--- config.mk ---
export PLATFORM = asap7
export DESIGN_NAME = ps2_ascii_decoder
export DESIGN_NICKNAME = d
export VERILOG_FILES = /design/src/rtl/enigma_ps2_pkg.sv /design/src/rtl/char_fifo.sv /design/src/rtl/ps2_ascii_decoder.sv
export SDC_FILE = /design/constraint.sdc
export NUM_CORES = 1
export LEC_CHECK = 0
export ABC_AREA = 0
export BUFFER_PORTS_ARGS = -buffer_cell BUFx2_ASAP7_75t_R
export CORE_MARGIN = 1
export CORE_UTILIZATION = 60
export CORNER = BC
export CTS_CLUSTER_SIZE = 16
export DETAILED_ROUTE_END_ITERATION = 7
export PLACE_DENSITY_LB_ADDON = 0.2
export SLEW_MARGIN = 25
export SYNTH_ARGS = -nofsm -noshare
export SYNTH_HDL_FRONTEND = slang
export SYNTH_HIERARCHICAL = 1
export SYNTH_MINIMUM_KEEP_SIZE = 0
export SYNTH_SLANG_ARGS = --single-unit
--- constraint.sdc ---
# times in ps, capacitances in fF
create_clock -name clock -period 552 [get_ports clock]
set_input_delay 110.4 -clock clock [delete_from_list [all_inputs] [get_ports clock]]
set_output_delay 110.4 -clock clock [all_outputs]
set_load 10 [all_outputs]
--- src/rtl/enigma_ps2_pkg.sv ---
// Shared definitions for the PS/2 set-2 to ASCII decoder: scan constants,
// decoder FSM states, ASCII control codes and the make-code lookup.
package enigma_ps2_pkg;

  localparam logic [7:0] SC_BREAK  = 8'hF0;
  localparam logic [7:0] SC_EXT    = 8'hE0;
  localparam logic [7:0] SC_LSHIFT = 8'h12;
  localparam logic [7:0] SC_RSHIFT = 8'h59;
  localparam logic [7:0] SC_CAPS   = 8'h58;

  localparam logic [7:0] ASCII_CR = 8'h0D;
  localparam logic [7:0] ASCII_BS = 8'h08;
  localparam logic [7:0] ASCII_SP = 8'h20;

  typedef enum logic [1:0] {
    IDLE,
    BREAK,
    EXT,
    EXT_BREAK
  } ps2_state_e;

  // Returns the ASCII code for a make code, or 8'h00 when unmapped.
  // Letters come out uppercase when 'upper' is set, lowercase otherwise.
  function automatic logic [7:0] scan_to_ascii(input logic [7:0] code,
                                               input logic       upper);
    logic [7:0] ch;
    logic       letter;
    ch     = 8'h00;
    letter = 1'b1;
    case (code)
      8'h1C: ch = 8'h41; // A
      8'h32: ch = 8'h42; // B
      8'h21: ch = 8'h43; // C
      8'h23: ch = 8'h44; // D
      8'h24: ch = 8'h45; // E
      8'h2B: ch = 8'h46; // F
      8'h34: ch = 8'h47; // G
      8'h33: ch = 8'h48; // H
      8'h43: ch = 8'h49; // I
      8'h3B: ch = 8'h4A; // J
      8'h42: ch = 8'h4B; // K
      8'h4B: ch = 8'h4C; // L
      8'h3A: ch = 8'h4D; // M
      8'h31: ch = 8'h4E; // N
      8'h44: ch = 8'h4F; // O
      8'h4D: ch = 8'h50; // P
      8'h15: ch = 8'h51; // Q
      8'h2D: ch = 8'h52; // R
      8'h1B: ch = 8'h53; // S
      8'h2C: ch = 8'h54; // T
      8'h3C: ch = 8'h55; // U
      8'h2A: ch = 8'h56; // V
      8'h1D: ch = 8'h57; // W
      8'h22: ch = 8'h58; // X
      8'h35: ch = 8'h59; // Y
      8'h1A: ch = 8'h5A; // Z
      default: begin
        letter = 1'b0;
        case (code)
          8'h45: ch = 8'h30;
          8'h16: ch = 8'h31;
          8'h1E: ch = 8'h32;
          8'h26: ch = 8'h33;
          8'h25: ch = 8'h34;
          8'h2E: ch = 8'h35;
          8'h36: ch = 8'h36;
          8'h3D: ch = 8'h37;
          8'h3E: ch = 8'h38;
          8'h46: ch = 8'h39;
          8'h29: ch = ASCII_SP;
          8'h5A: ch = ASCII_CR;
          8'h66: ch = ASCII_BS;
          default: ch = 8'h00;
        endcase
      end
    endcase
    if (letter && !upper) begin
      ch = ch + 8'h20;
    end
    return ch;
  endfunction

endpackage

--- src/rtl/char_fifo.sv ---
// Synchronous first-word-fall-through FIFO. data_o shows the head entry
// while non-empty and zero when empty. A push while full is accepted only
// if a pop happens in the same cycle.
module char_fifo #(
  parameter int unsigned DEPTH = 4,
  parameter int unsigned WIDTH = 8
) (
  input  logic                       clk_i,
  input  logic                       rst_i,
  input  logic                       push_i,
  input  logic                       pop_i,
  input  logic [WIDTH-1:0]           data_i,
  output logic [WIDTH-1:0]           data_o,
  output logic                       full_o,
  output logic                       empty_o,
  output logic [$clog2(DEPTH+1)-1:0] count_o
);

  localparam int unsigned AW = (DEPTH > 1) ? $clog2(DEPTH) : 1;
  localparam int unsigned CW = $clog2(DEPTH + 1);

  logic [WIDTH-1:0] mem_q [DEPTH];
  logic [AW-1:0]    wr_ptr_q, wr_ptr_d;
  logic [AW-1:0]    rd_ptr_q, rd_ptr_d;
  logic [CW-1:0]    count_q, count_d;
  logic             do_push, do_pop;

  assign empty_o = (count_q == '0);
  assign full_o  = (count_q == CW'(DEPTH));
  assign count_o = count_q;
  assign do_pop  = pop_i && !empty_o;
  assign do_push = push_i && (!full_o || do_pop);
  assign data_o  = empty_o ? '0 : mem_q[rd_ptr_q];

  // Pointer and occupancy next-state; pointers wrap at the power-of-2 depth.
  always_comb begin
    wr_ptr_d = wr_ptr_q;
    rd_ptr_d = rd_ptr_q;
    count_d  = count_q;
    if (do_push) wr_ptr_d = wr_ptr_q + AW'(1);
    if (do_pop)  rd_ptr_d = rd_ptr_q + AW'(1);
    case ({do_push, do_pop})
      2'b10:   count_d = count_q + CW'(1);
      2'b01:   count_d = count_q - CW'(1);
      default: count_d = count_q;
    endcase
  end

  // Pointer and count registers.
  always_ff @(posedge clk_i) begin
    if (rst_i) begin
      wr_ptr_q <= '0;
      rd_ptr_q <= '0;
      count_q  <= '0;
    end else begin
      wr_ptr_q <= wr_ptr_d;
      rd_ptr_q <= rd_ptr_d;
      count_q  <= count_d;
    end
  end

  // Storage write; contents are don't-care until the count covers them.
  always_ff @(posedge clk_i) begin
    if (do_push) begin
      mem_q[wr_ptr_q] <= data_i;
    end
  end

endmodule

--- src/rtl/ps2_ascii_decoder.sv ---
// PS/2 set-2 scan byte stream to ASCII character FIFO.
// Tracks break/extended prefixes, Shift and Caps Lock, and buffers the
// produced characters behind a valid/ready interface.
// Optional macro ENIGMA_REPEAT_FILTER_EN suppresses typematic repeats of
// the last emitting key until its break code arrives.
module ps2_ascii_decoder
  import enigma_ps2_pkg::*;
#(
  parameter int unsigned FIFO_DEPTH   = 4,
  parameter int unsigned LETTERS_ONLY = 0
) (
  input  logic                            clock,
  input  logic                            reset,
  input  logic [7:0]                      scan_code,
  input  logic                            scan_valid,
  output logic [7:0]                      ascii_data,
  output logic                            ascii_valid,
  input  logic                            ascii_ready,
  output logic [$clog2(FIFO_DEPTH+1)-1:0] fifo_count,
  output logic                            shift_active,
  output logic                            caps_lock,
  output logic                            overflow
);

  ps2_state_e state_q, state_d;
  logic       lshift_q, lshift_d;
  logic       rshift_q, rshift_d;
  logic       caps_q, caps_d;
  logic       overflow_q, overflow_d;
  logic       make_valid, break_valid;
  logic       upper;
  logic [7:0] mapped;
  logic       char_req, filter_drop, push_req;
  logic       fifo_full, fifo_empty, pop;

  assign shift_active = lshift_q | rshift_q;
  assign caps_lock    = caps_q;
  assign overflow     = overflow_q;
  assign ascii_valid  = !fifo_empty;
  assign pop          = ascii_valid && ascii_ready;

  // Prefix FSM plus Shift/Caps tracking; advances only on strobed bytes.
  always_comb begin
    state_d     = state_q;
    lshift_d    = lshift_q;
    rshift_d    = rshift_q;
    caps_d      = caps_q;
    make_valid  = 1'b0;
    break_valid = 1'b0;
    if (scan_valid) begin
      case (state_q)
        IDLE: begin
          if (scan_code == SC_BREAK) begin
            state_d = BREAK;
          end else if (scan_code == SC_EXT) begin
            state_d = EXT;
          end else begin
            make_valid = 1'b1;
            if (scan_code == SC_LSHIFT) lshift_d = 1'b1;
            if (scan_code == SC_RSHIFT) rshift_d = 1'b1;
            if (scan_code == SC_CAPS)   caps_d   = ~caps_q;
          end
        end
        BREAK: begin
          if (scan_code != SC_BREAK) begin
            state_d     = IDLE;
            break_valid = 1'b1;
            if (scan_code == SC_LSHIFT) lshift_d = 1'b0;
            if (scan_code == SC_RSHIFT) rshift_d = 1'b0;
          end
        end
        EXT: begin
          if (scan_code == SC_BREAK) begin
            state_d = EXT_BREAK;
          end else if (scan_code != SC_EXT) begin
            state_d = IDLE;
          end
        end
        default: state_d = IDLE;
      endcase
    end
  end

  // Character lookup uses the Shift/Caps state from before this byte.
  always_comb begin
    upper  = (LETTERS_ONLY != 0) ? 1'b1 : (shift_active ^ caps_q);
    mapped = scan_to_ascii(scan_code, upper);
    if ((LETTERS_ONLY != 0) && !(mapped >= 8'h41 && mapped <= 8'h5A)) begin
      mapped = 8'h00;
    end
    char_req = make_valid && (mapped != 8'h00);
  end

`ifdef ENIGMA_REPEAT_FILTER_EN
  logic [7:0] held_code_q, held_code_d;
  logic       held_q, held_d;

  // Typematic filter: drop a make matching the still-held emitting key.
  always_comb begin
    held_code_d = held_code_q;
    held_d      = held_q;
    filter_drop = 1'b0;
    if (char_req) begin
      if (held_q && (scan_code == held_code_q)) begin
        filter_drop = 1'b1;
      end else begin
        held_code_d = scan_code;
        held_d      = 1'b1;
      end
    end else if (break_valid && held_q && (scan_code == held_code_q)) begin
      held_d = 1'b0;
    end
  end

  // Held-key register.
  always_ff @(posedge clock) begin
    if (reset) begin
      held_code_q <= '0;
      held_q      <= 1'b0;
    end else begin
      held_code_q <= held_code_d;
      held_q      <= held_d;
    end
  end
`else
  assign filter_drop = 1'b0;
`endif

  assign push_req   = char_req && !filter_drop;
  assign overflow_d = overflow_q | (push_req && fifo_full && !pop);

  // Decoder state registers; overflow is sticky until reset.
  always_ff @(posedge clock) begin
    if (reset) begin
      state_q    <= IDLE;
      lshift_q   <= 1'b0;
      rshift_q   <= 1'b0;
      caps_q     <= 1'b0;
      overflow_q <= 1'b0;
    end else begin
      state_q    <= state_d;
      lshift_q   <= lshift_d;
      rshift_q   <= rshift_d;
      caps_q     <= caps_d;
      overflow_q <= overflow_d;
    end
  end

  char_fifo #(
    .DEPTH (FIFO_DEPTH),
    .WIDTH (8)
  ) u_fifo (
    .clk_i   (clock),
    .rst_i   (reset),
    .push_i  (push_req),
    .pop_i   (pop),
    .data_i  (mapped),
    .data_o  (ascii_data),
    .full_o  (fifo_full),
    .empty_o (fifo_empty),
    .count_o (fifo_count)
  );

endmodule

### Word-level counts from Yosys, hierarchy flattened

Memory sizes are Yosys's and may differ from the RTL's. A register that Yosys moved wholly into a read port is not among the register bits.
Index checks and enable logic that the tools add are counted.

* register bits after elaboration: 13
* bits in latches: 0
* bits in writable memories: 32
* ROM bits: 0
* bits of input ports: 12
* output and inout bits: 15
* word-level logic and storage cells: 134
* memories: 1

Memory list
* u_fifo.mem_q: words 4, width 8, read ports 1, clocked after memory_dff 1, write ports 1, RTL line char_fifo.sv:22 `logic [WIDTH-1:0] mem_q [DEPTH];`

* add/subtract/negate cells: 5
* $mul: 0
* divide/modulo/power cells: 0
* magnitude comparators: 0
* equality and inequality tests: 60
* shift operators: 0
* mux-type cells: 32
* bitwise gates (word level): 6
* reduce and logical (&&, ||, !) cells: 22

Operator list (count)
* $eq 8x6->1 const B: 23
* $pmux 7 s26: 1
* $eq 8x7->1 const B: 11
* $pmux 6 s13: 1
* $eq 8x5->1 const B: 8
* $reduce_or 26->1: 1
* $mux 1: 17
* $eq 8x8->1 const B: 2
* $mux 8: 2
* $ne 8x8->1 const B: 2
* $mux 2: 7
* $ne 2x2->1 const B: 7
* $reduce_and 7->1: 2
* $add 8x6->8 const B: 1
* $reduce_bool 8->1: 1
* $logic_and 1x1->1: 7
* $ne 3x3->1 const B: 2
* $pmux 2 s3: 1
* $pmux 3 s2: 1
* $reduce_and 5->1: 1
* $add 2x1->2 const B: 2
* $eq 2x1->1 const B: 2
* $eq 2x2->1 const B: 2
* $logic_not 1->1: 4
* other kinds (12): 17

### Logic depth before layout (Yosys ltp)

Gate-level depths: netlist (run 1).

* word-level depth: 10
* gate-level depth with buffers: 17
* mapped depth without buffers: 11

### Hierarchy

The synthesis (run 1) kept the hierarchy.

By module, submodules not included
* char_fifo: times used 1, cells each 229, area an instance 29.058 sq um
* ps2_ascii_decoder: times used 1, cells each 146, area an instance 15.338 sq um

### Least setup slack after synthesis (run 1)

OpenSTA, ideal clock, no wires.

* path type: input port to flip-flop
* from: in scan_code[4]
* to: mem u_fifo.mem_q[0][5]
* arrival: 400.2 ps
* required time: 537.0 ps
* slack: 136.7 ps
* stages on the path: 14
* path through: BUFx6f -> AND2x4 -> AND2x4 -> AO32x1 -> OR5x1 -> OR4x2 -> OR5x1 -> OA21x2 -> BUFx3 -> NAND3x1 -> AO21x1 -> BUFx3 -> BUFx4f -> OA21x2

* cells in the longest elaborated chain, start to end: 10

Ends and longest elaborated chain
* from (decl): RTL line ps2_ascii_decoder.sv:14 `input logic [7:0] scan_code,`
* $eq 8x7->1 (tied with other cells): RTL line enigma_ps2_pkg.sv:59 `case (code)`
* $pmux 6 s13 / $reduce_or 26->1 (equally long branches)
* $pmux 7 s26 / $mux 1 (equally long branches): RTL line enigma_ps2_pkg.sv:30 `case (code)`
* $add 8x6->8 / $logic_and 1x1->1 (equally long branches): RTL line enigma_ps2_pkg.sv:78, enigma_ps2_pkg.sv:77
* $mux 8 (*): RTL line enigma_ps2_pkg.sv:77 `if (letter && !upper) begin`
* named net mapped[0]: RTL line ps2_ascii_decoder.sv:32 `logic [7:0] mapped;`
* $reduce_bool 8->1 (*): RTL line ps2_ascii_decoder.sv:91 `char_req = make_valid && (mapped != 8'h00);`
* $logic_and 1x1->1 (*): RTL line ps2_ascii_decoder.sv:91
* named net char_req: RTL line ps2_ascii_decoder.sv:33 `logic char_req, filter_drop, push_req;`
* $logic_and 1x1->1 (*): RTL line char_fifo.sv:32 `assign do_push = push_i && (!full_o || do_pop);`
* $mux 1 (*): RTL line char_fifo.sv:64 `if (do_push) begin`
* $mux 1 (not written as such) (*): RTL line char_fifo.sv:65 `mem_q[wr_ptr_q] <= data_i;`
* to (decl): RTL line char_fifo.sv:22

Mark *: on every way through the listed nets, which the timed path passes. The rest lies on a longest branch.

### Final worst setup path (run 1)

* from: in scan_code[0]
* to: mem u_fifo.mem_q[1][5]

Same word-level chain as after synthesis.

==> results of run 1 <==
## synthesized netlist by cell type (2+ instances only)
| library cell | number |
|---|---|
| OAI21x1 | 3 |
| AND4x2 | 3 |
| AO211x2 | 2 |
| AND2x2 | 18 |
| INVx1 | 44 |
| NOR2x2 | 3 |
| XNOR2x2 | 2 |
| XOR2x2 | 4 |
| BUFx3 | 8 |
| NAND2x1 | 51 |
| INVx2 | 2 |
| AOI21x1 | 3 |
| OR2x2 | 3 |
| INVx3 | 2 |
| AND3x1 | 27 |
| OR3x1 | 11 |
| BUFx2 | 6 |
| NOR2x1 | 2 |
| OA211x2 | 19 |
| OA21x2 | 39 |
| AO21x1 | 23 |
| DFFHQNx1 | 47 |
| OR4x1 | 3 |
| AND4x1 | 7 |
| BUFx4f | 3 |
| AND2x4 | 4 |
| OR5x1 | 4 |
| AND5x1 | 3 |
| AO32x1 | 9 |
| BUFx6f | 4 |
| OR5x2 | 3 |
## registers in the layout, indices dropped and copies added (netlist names), named ones only
| signal | flops |
|---|---|
| u_fifo/rd_ptr_q | 2 |
| rshift_q | 1 |
| lshift_q | 1 |
| u_fifo/wr_ptr_q | 2 |
| state_q | 2 |
| overflow | 1 |
| u_fifo/count_o | 3 |
| caps_lock | 1 |
| u_fifo/mem_q | 32 |
## logic make-up after synthesis
| logic type | count (synthesis) | share of synthesized area [%] |
|---|---|---|
| XOR/XNOR | 6 | 2.167 |
| AND/OR/NAND/NOR | 146 | 31.36 |
| flip-flops | 47 | 30.87 |
| buffers and inverters | 70 | 9.787 |
| other | 1 | 0.09852 |
| AO/OA/AOI/OAI | 105 | 25.71 |
## worst max-delay path: stages
cell,delay [ps]
BUFx2,22
INVx1,26
AND4x2,26
AO32x1,24
OR5x1,32
OR4x2,37
OR5x1,37
OA21x2,32
INVx2,15
AOI211x1,28
NAND2x1,51
AO21x1,22
## layer usage
layer | share of wire (%) | GRT usage, %
M3 | 47 | 17.13
M5 | 2.1 | 2.454
M6 | 0 | 0
M2 | 40 | 21.03
M4 | 9.9 | 2.032
M7 | 0 | 0
## path summary, 6_finish.rpt
| check | slack (ps) | to | cells after the start | startpoint |
|---|---|---|---|---|
| min reg2reg | 46 | u_fifo/mem_q[3][0] | 2 | u_fifo/mem_q[3][0] |
| max reg2reg | 258 | u_fifo/mem_q[1][5] | 10 | u_fifo/count_o[0] |
| max | 119 | u_fifo/mem_q[1][5] | 12 | scan_code[0] |
| min | 46 | u_fifo/mem_q[3][0] | 2 | u_fifo/mem_q[3][0] |
## final cells by class
type                            instances  area [sq um]  share of cell area, %
Timing Repair Buffer                   26         1.895                  4.039
Clock buffer                            6        0.5978                  1.274
Clock inverter                          2        0.1750                 0.3728
Inverter                               49         2.274                  4.846
Sequential cell                        47         13.71                  29.20
Tap cell                               62         1.808                  3.852
Tie cell                                4        0.1750                 0.3728
Multi-Input combinational cell        257         26.30                  56.04
## metrics by stage
| step | setup slack [ps] | cell area [sq um] | hold WS [ps] |
|---|---|---|---|
| final | 118.5 | 46.93 | 46.18 |
| after global routing | 111.7 | 46.93 | 47.18 |
| after detailed placement | 77.08 | 46.16 | 44.85 |
| after floorplan | 136.7 | 44.53 | 44.08 |
| after CTS | 125.4 | 46.93 | 45.99 |
| after global placement | 86.16 | 46.16 | 44.93 |
## power breakdown
part	total, W	leakage (nW)	internal, W	switching, W
Sequential	0.000191	7.03	0.000171	0.0000195
Combinational	0.000105	24.8	0.0000601	0.0000446
Clock	0.0000720	0.576	0.0000275	0.0000445
==> results list, run 1 <==
- Result of the run: completed
- Port buffering added 26 buffers.
* Routed length on M2: 313 um
- Detailed-route via count: 3,270
- RePlAce Congestion: 0.5619
- H-tree lvl count: 2
- Of the post-synthesis cell area, the dominant cell type holds 30.87%.
- Routed Antenna Nets: 0
- Number of nets in the final layout: 402
* Root cell of the clock tree: BUFx2
- Total M3 wirelength after detailed routing: 367 um
- Share of synthesized area occupied by flip-flops and latches: 30.87%
- The clock drives 47 sinks.
- Initial detailed-routing violation count: 98
- Overall Power: 0.0003677 W
- Max-capacitance violation count: 0
- Counting along the longest clock path gives a buffer depth of 2.
- Syn Area/Cell: 0.1184 sq um
- Number of search-and-repair iterations in the first detailed-routing pass: 4
- RSZ-0062 raised after global routing: false
- Headroom to the max-slew limit came out at 38.70%.
- Clock period minus final worst setup slack: 433.5 ps
- Clock slew at reported path FFs: 31 ps
* Ratio of cells with drive above 1 in the final layout: 37.34%
- Clock skew on the completed layout was measured at 5.109 ps.
- The initial utilization of the core area, before any placement, comes to 62.17%.
- Worst VDD drop: 2.020 mV
- Entering global routing, the biggest net connects 33 pins.
* Post-synth top area cell: DFFHQNx1
- Number of setup buffers added after CTS: 0
* Post-Syn Area: 44.40 sq um
* Cells taking the most area after synthesis: DFFHQNx1 31%, NAND2x1 10%, OA21x2 9.0%, AND3x1 5.3%, OA211x2 5.0%
- Placed wire-length estimate: 572.8 um
- Buffers inserted to repair hold after CTS numbered 0.
* Finished Layout Cells: 453
- Number of diodes: 0
- The number of different library cells used by synthesis comes to 44.
* Synth Flop Type: DFFHQNx1
- PostCTS Resize Cnt: 0
- Mapped Cells: 375
- Flip-flop and latch count after synthesis: 47
- Dividing the detail-routed wire length by the instance count gives 1.711 um.
- Slew at the pin closest to its max-slew limit: 196.2 ps
- Core region area: 71.41 sq um
* Final worst path period share: 78.53%
* Worst min-delay path category: reg -> reg
- The later pin in the worst-skew pair is clocked with a latency of 43 ps.
* Critical path type: in -> reg
- Number of failing setup endpoints in the final timing report: 0
* Relative area change from synthesis to final layout: 5.714%
* Final Hold Violating Endpoints: 0
* DP Cell Count: 445
* Power density over cell area: 7835 nW/um^2
- STA classifies the critical path startpoint as an input pin.
- Buffers inserted during clock tree synthesis total 5.
* Post-detailed-routing wire length: 775 um
* Overall global routing resource usage: 8.771%
- Fill cells in the final layout number 390.
* Leakage power figure: 32.43 nW
- During I/O placement, the number of pins put on the boundary was 27.
* Critical Path AT: 466 ps
- Total overflow reported by the global router: 0
* Number of warning messages in the yosys log: 33
- Global-route wire length before repair: 1309 um
- Dividing the detail-routed via count by the number of cells gives 7.219.
* Worst Setup End Kind: flip-flop
* Die X-Extent: 10.60 um
- Derived from the worst setup path, the maximum achievable clock frequency is 2.307 GHz.
- Setup TNS: 0 ps
- TritonCTS clock tree: done
* Floorplan die height: 10.60 um
- The floorplan has 31 rows.
- Async set-or-reset flop fraction in the synthesized netlist: 0%
* Maximum fanout along the worst path: 12
* Max-slew violation count: 0
* Required time reported for the critical path endpoint: 584 ps
- Most common cell after layout, fill and taps aside: NAND2x1
- Vias in the first global route: 2,996
* WL M4: 77 um
- Overall die area: 112.4 sq um
* Commonest cells after routing, fill and taps aside: 51 x NAND2x1, 47 x DFFHQNx1, 44 x INVx1
- Once layout is complete, the utilization of the core stands at 65.72%.
* Post-route DRC: 0
Note: power is estimated with default switching activity, not from simulation.
==> run 2: changes to the inputs <==
ABC_AREA = 1   (was 0)
CORE_UTILIZATION = 55   (was 60)
clock period = 350 ps   (was 552 ps; I/O delays follow)
==> results list, run 2 <==
- u_fifo/mem_q holds more flip-flops than any other register.
* Overall die area: 136.5 sq um
* Clock net sink count: 47
* RSZ-0062 raised after global routing: false
- For this design the top-level I/O count stands at 27.
* Placed wire-length estimate: 754.6 um
- Vias in the first global route: 3,505
- Once layout is complete, the utilization of the core stands at 65.12%.
- The first global-routing pass estimated 1528 um of wire.
- The count of buffers added on input and output ports is 26.
- Mapped Cells: 438
* Detailed-route via count: 3,536
- Relative area change from synthesis to final layout: 14.70%
- Share of synthesized area occupied by flip-flops and latches: 26.58%
* Post-synth top area cell: DFFHQNx1
- For this run the aggregate overflow at the end of global routing stands at 0.
- After clock tree synthesis, the clock-pin slew on the worst setup and hold paths is 33 ps.
- Summing all multi-input logic gate instances after layout gives 33.39 sq um.
- TritonCTS clock tree: done
- Post-DR wirelength/cell: 1.549 um
- Max-capacitance violation count: 0
- Most common cell after layout, fill and taps aside: NOR2x1
- After detailed routing, the number of remaining DRC violations is 0.
- The final count of pins violating max slew is 0.
* Number of clock buffers inserted by TritonCTS: 5
* Worst reg-to-reg setup slack: 90 ps
* Number of nets in the final layout: 520
* Commonest cells after routing, fill and taps aside: 73 x NOR2x1, 70 x NAND2x1, 49 x AO21x1
- R2r worst-path depth: 9
* Synthesized-area fraction occupied by ao, oa, aoi and oai cells: 22.82%
* Largest register FFs: 32
- After layout, the minimum clock period comes to 311.6 ps.
- Hold timing on the final database bottoms out at a slack of 37.85 ps.
- The H-tree was split into 2 levels.
* Adder and majority cell fraction of the synthesized area: 0%
* Dominant cell by count in the synthesized netlist: NOR2x1
* Die X-Extent: 11.68 um
- Routed vias/inst: 6.107
- By area, the combinational part of the netlist is dominated by simple AND/OR/NAND/NOR gates.
- Synth Flop Type: DFFHQNx1
- Largest net degree at the start of global routing: 18
- Initial detailed-routing violation count: 63
* Power density over cell area: 11,400 nW/um^2
- Yosys printed 33 warnings.
- Measured against its own limit, the worst slew margin works out to 75.07%.
- Global routing consumed, over all layers together, 8.491% of the routing resources.
- Worst Setup End Kind: flip-flop
- Fill cells in the final layout number 528.
- From bottom edge to top edge, the die measures 11.68 um.
* Slew at the pin closest to its max-slew limit: 79.79 ps
- Critical path type: in -> reg
* Number of setup buffers added after CTS: 0
* RePlAce Congestion: 0.5642
* Routed Antenna Nets: 0
- Leakage power figure: 40.02 nW
* CTS Buffer Depth: 2
- The number of hold violations in the final report came to 0.
- The root buffer cell chosen for the clock tree is BUFx2.
- Number of core rows: 35
* Insertion delay of the later-clocked pin in the worst-skew pair: 42 ps
- The path class of the tightest hold or removal check is reg -> reg.
- Result of the run: completed
- Maximum fanout along the worst path: 17
- The most critical setup path has its endpoint at u_fifo/mem_q[3][6].
* Post-route clock skew: 4.598 ps
* Startpoint of the lowest-slack register-to-register path: u_fifo/count_o[0]
* Kind of start point of the critical path: input pin
* Top cell type's share of synthesized area: 26.58%
- Hold-fix buffers at CTS: 0
- The number of antenna diodes in the final layout is 0.
* Worst VDD drop: 4.718 mV
- Xor/xnor share of the synthesized area: 1.244%
* Post-Syn Area: 51.57 sq um
* FF+latch area: 13.71 sq um
- Number of distinct library cells after synthesis: 30
* Initial standard-cell utilization of the core: 56.77%
* Critical Path AT: 343 ps
- Start point of the critical path: scan_code[5]
- In the synthesized netlist, the cells that appear most often are 73 x NOR2x1, 70 x NAND2x1, 49 x AO21x1, 47 x DFFHQNx1, 35 x INVx1.
- Number of search-and-repair iterations in the first detailed-routing pass: 3
* Simple-gate portion of the synthesized area: 40.68%
- Core region area: 90.83 sq um
- Flip-flop and latch count after synthesis: 47
- Yosys attributes the largest share of cell area to DFFHQNx1 27%, NOR2x1 12%, NAND2x1 12%, AO21x1 8.3%, AOI21x1 5.2%.
- Setup violations remaining at the end of the flow were counted as 0.
- Ratio of cells with drive above 1 in the final layout: 32.42%
* PostCTS Resize Cnt: 0
- Final worst path period share: 89.03%
- For this block, the routed nets add up to 897 um of wire.
* Async set-or-reset flop fraction in the synthesized netlist: 0%
- Required time reported for the critical path endpoint: 382 ps
- Syn Area/Cell: 0.1177 sq um
* Highest achievable clock rate: 3.209 GHz
- The endpoint identified for the worst register-to-register timing path is u_fifo/mem_q[3][4].
[run 2: cell types whose count changed after synthesis, sizes merged, moves of 9 or more]
| cell | previous run | this run |
|---|---|---|
| NOR2 | 5 | 88 |
| NAND2 | 52 | 88 |
| AO21 | 24 | 53 |
| AOI21 | 3 | 23 |
| OA211 | 19 | 0 |
| AND3 | 28 | 10 |
| AND2 | 22 | 6 |
| OA21 | 39 | 23 |
| OR3 | 11 | 0 |
| AO32 | 9 | 0 |
[run 2: cells by family (layout without fill, tap and decap cells)]
group,Yosys count,in the layout
simple gates,209,209
compound gates,115,115
buf+inv,62,130
flops,47,47
xor+xnor,4,4
other cells,1,4
[run 2: how the worst min path moves through the flow]
stage	start	endpoint	slack [ps]	cells after the start
2_1_floorplan	overflow	overflow	35	1
3_3_place_gp	overflow	overflow	36	1
3_5_place_dp	overflow	overflow	37	1
4_1_cts	overflow	overflow	39	1
5_1_grt	reset	state_q[1]	40	2
6_report	overflow	overflow	38	1
[run 2: per-layer routing]
metal	track usage (%)	wire (um)	vias up	share of wire (%)
M7	0	0	-	0
M6	0	0	0	0
M5	1.500	14	0	1.6
M4	1.744	45	11	5.0
M3	20.02	492	90	55
M2	17.24	345	1892	38
M1	-	-	1543	-
[run 2: cell type report]
cell class / count / share of cell area, %
tie cells: 4 / 0.2958
well taps: 70 / 3.451
flip-flops and latches: 47 / 23.17
multi-input cells: 328 / 56.45
clock inverters: 1 / 0.1725
repair buffers: 77 / 11.14
inverters: 45 / 3.771
clock buffers: 7 / 1.553
[run 2: critical path, cell delays in order]
cell and delay (ps):
BUFx2 24, INVx5 10, NOR2x2 11, NAND2x2 17
NOR2x1 12, NOR2x1 14, NAND2x1 17, NOR2x1 15
NAND2x2 13, NOR3x1 13, AOI21x1 12, INVx1 9
AOI21x1 22, AND2x4 21, NAND2x2 22, NAND2x1 15
OA21x2 17
[run 2: power by group]
part,switching (W),internal [W],total [W]
Sequential,0.0000332,0.000282,0.000315
Clock,0.0000699,0.0000672,0.000137
Combinational,0.000115,0.000107,0.000222
Total,0.000218,0.000456,0.000674
[run 2: per-stage QoR]
| stage | TNS, ps | instance area [sq um] | total power [W] | std cells | setup WS [ps] |
|---|---|---|---|---|---|
| final | 0 | 59.15 | 0.0006743 | 579 | 38.40 |
| after global routing | 0 | 59.15 | 0.0006947 | 579 | 30.42 |
| after CTS | 0 | 59.15 | 0.0006769 | 579 | 40.65 |
| after detailed placement | -90.72 | 58.13 | 0.0005462 | 571 | -6.389 |
| after global placement | -42.31 | 58.13 | 0.0005438 | 571 | -3.384 |
| after floorplan | 0 | 51.70 | 0.0005111 | 441 | 0.4376 |
==> run 3: changes to the inputs <==
BUFFER_PORTS_ARGS = not set   (was -buffer_cell BUFx2_ASAP7_75t_R)
CORE_UTILIZATION = 58   (was 55)
DONT_BUFFER_PORTS = 1   (was not set)
==> results list, run 3 (synthesis gave the netlist of run 2 again) <==
* Hold Path Stages: 1
* Headroom to the max-slew limit: 73.26%
- In this run the power spent charging and discharging nets is 0.0002007 W.
- The run finished with clean final reports.
* Post-route clock skew: 3.559 ps
* R2r worst-path depth: 9
- Critical register-to-register path endpoint: u_fifo/mem_q[3][0]
- The worst hold path begins at reset.
* Root cell of the clock tree: BUFx2
- Max-slew violation count: 0
- Detailed routing inserted a total of 3,305 vias.
* PortBufs: 0
* Logic gate share of total power: 32.3%
- Once detail routing completed, the nets flagged for antenna violations numbered 0.
- Floorplan die height: 11.43 um
* Slew at the pin closest to its max-slew limit: 85.56 ps
* Sw Share: 32.87%
- Relative to the synthesized area, the layout overhead comes to 2.715%.
- Worst min-delay path category: in -> reg
- Critical Path AT: 224 ps
* Ratio of cells with drive above 1 in the final layout: 21.82%
* Hold-fix buffers at CTS: 0
- Number of diodes: 0
* Post-DR wirelength/cell: 1.652 um
* Clock period minus final worst setup slack: 294.1 ps
- The worst register-to-register path has a setup slack of 99 ps.
- In the final design database the tool counted 451 nets.
- Detailed placement ended at an HPWL of 688.2 um.
- Cells fill 61.41% of the core in the end.
- Largest net degree at the start of global routing: 18
* Overall global routing resource usage: 8.155%
- Largest Register: u_fifo/mem_q
* Post-placement cell area: 52.30 sq um
- Final design instance area without fill: 52.97 sq um
- The internal power of the cells totals 0.0004099 W.
* Number of failing setup endpoints in the final timing report: 0
- Largest register FFs: 32
* Highest achievable clock rate: 3.400 GHz
* Number of clock buffers inserted by TritonCTS: 5
* PostCTS Resize Cnt: 0
- Critical path type: reg -> out
* Most common cell after layout, fill and taps aside: NOR2x1
- The region available for standard cell placement spans 86.26 sq um.
- Insertion delay of the later-clocked pin in the worst-skew pair: 40 ps
* Tightest hold margin: 20.43 ps
- Number of core rows: 34
- In the layout the commonest cells are 73 x NOR2x1, 70 x NAND2x1, 49 x AO21x1.
- The worst setup path is launched from a flip-flop.
* Setup TNS: 0 ps
* Max-capacitance violation count: 0
- Die X-Extent: 11.43 um
- After detailed routing, the number of remaining DRC violations is 0.
* Global-route wire length before repair: 1434 um
- CTS Buffer Depth: 2
- RePlAce Congestion: 0.5328
* Final worst path period share: 84.03%
- Number of search-and-repair iterations in the first detailed-routing pass: 3
- I/O Pins: 27
- Number of setup buffers added after CTS: 0
* Required time reported for the critical path endpoint: 280 ps
* Total overflow reported by the global router: 0
- Clock net sink count: 47
- Registers are responsible for 51.4% of the overall power.
- The clock network accounts for 16.3% of the total power.
* Startpoint of the lowest-slack register-to-register path: u_fifo/count_o[2]
* Post-detailed-routing wire length: 839 um
- For this design the static power due to leakage is 33.65 nW.
* Maximum fanout along the worst path: 11
* Initial detailed-routing violation count: 27
* Worst Setup End Kind: primary output
- Overall die area: 130.6 sq um
* Routed vias/inst: 6.506
- Layout filler cell count: 512
- The number of hold violations in the final report is 0.
- RSZ-0062 raised after global routing: false
- Power density over cell area: 11,530 nW/um^2
- Clock slew at reported path FFs: 30 ps
- Worst VDD drop: 3.060 mV
* TritonCTS clock tree: done
* Initial standard-cell utilization of the core: 59.79%
- Worst Hold Path EP: u_fifo/count_o[1]
* Vias in the first global route: 3,180
- H-tree lvl count: 2
==> run 3: cell count changes in the layout (fill, tap and decap cells not counted), sizes merged <==
| cell | change |
|---|---|
| BUF | -68 |
| INV | -1 |
==> run 3: stage by stage <==
stage	setup slack [ps]	cells	total power [W]
after detailed placement	13.69	500	0.0005200
final	55.88	508	0.0006107
after global placement	15.59	500	0.0005186
after floorplan	0.4376	441	0.0005111
after CTS	56.31	508	0.0006125
after global routing	47.18	508	0.0006277
==> run 3: power by group through the flow <==
| stage | sequential, W | combinational, W | clock (W) |
|---|---|---|---|
| 2_1_floorplan | 0.000320 | 0.000191 | 0 |
| 3_3_place_gp | 0.000323 | 0.000196 | 0 |
| 3_5_place_dp | 0.000323 | 0.000197 | 0 |
| 4_1_cts | 0.000314 | 0.000198 | 0.000101 |
| 5_1_grt | 0.000317 | 0.000206 | 0.000106 |
| 6_report | 0.000314 | 0.000197 | 0.0000997 |
==> run 3: worst max path at each step <==
stage,start,end,depth (start not counted)
global route,u_fifo/count_o[2],ascii_data[7],4
detailed placement,scan_code[6],u_fifo/mem_q[3][2],15
CTS,u_fifo/count_o[2],ascii_data[4],4
floorplan,scan_code[0],u_fifo/mem_q[1][6],19
finish,u_fifo/count_o[2],ascii_data[4],4
global placement,scan_code[6],u_fifo/mem_q[3][2],15
==> run 3: worst max-delay path, stage by stage, from the launching register on <==
cell and delay, ps:
DFFHQNx1 58, INVx2 32, NOR2x1 19, BUFx3 27, AOI21x1 41
==> run 3: final cells by class <==
type	count	area [sq um]	share of cell area [%]
Tap cell	68	1.983	3.743
Sequential cell	47	13.71	25.87
Timing Repair Buffer	8	0.8165	1.541
Inverter	45	2.231	4.211
Multi-Input combinational cell	328	33.39	63.03
Clock buffer	8	0.6707	1.266
Tie cell	4	0.1750	0.3303
==> run 3: per-layer routing <==
layer	GRT usage, %	vias to the layer above	wire (um)
M6	0	0	0
M2	17.91	1774	328
M5	1.835	0	19
M4	1.473	18	44
M3	18.03	108	447
M1	-	1405	-
M7	0	-	0
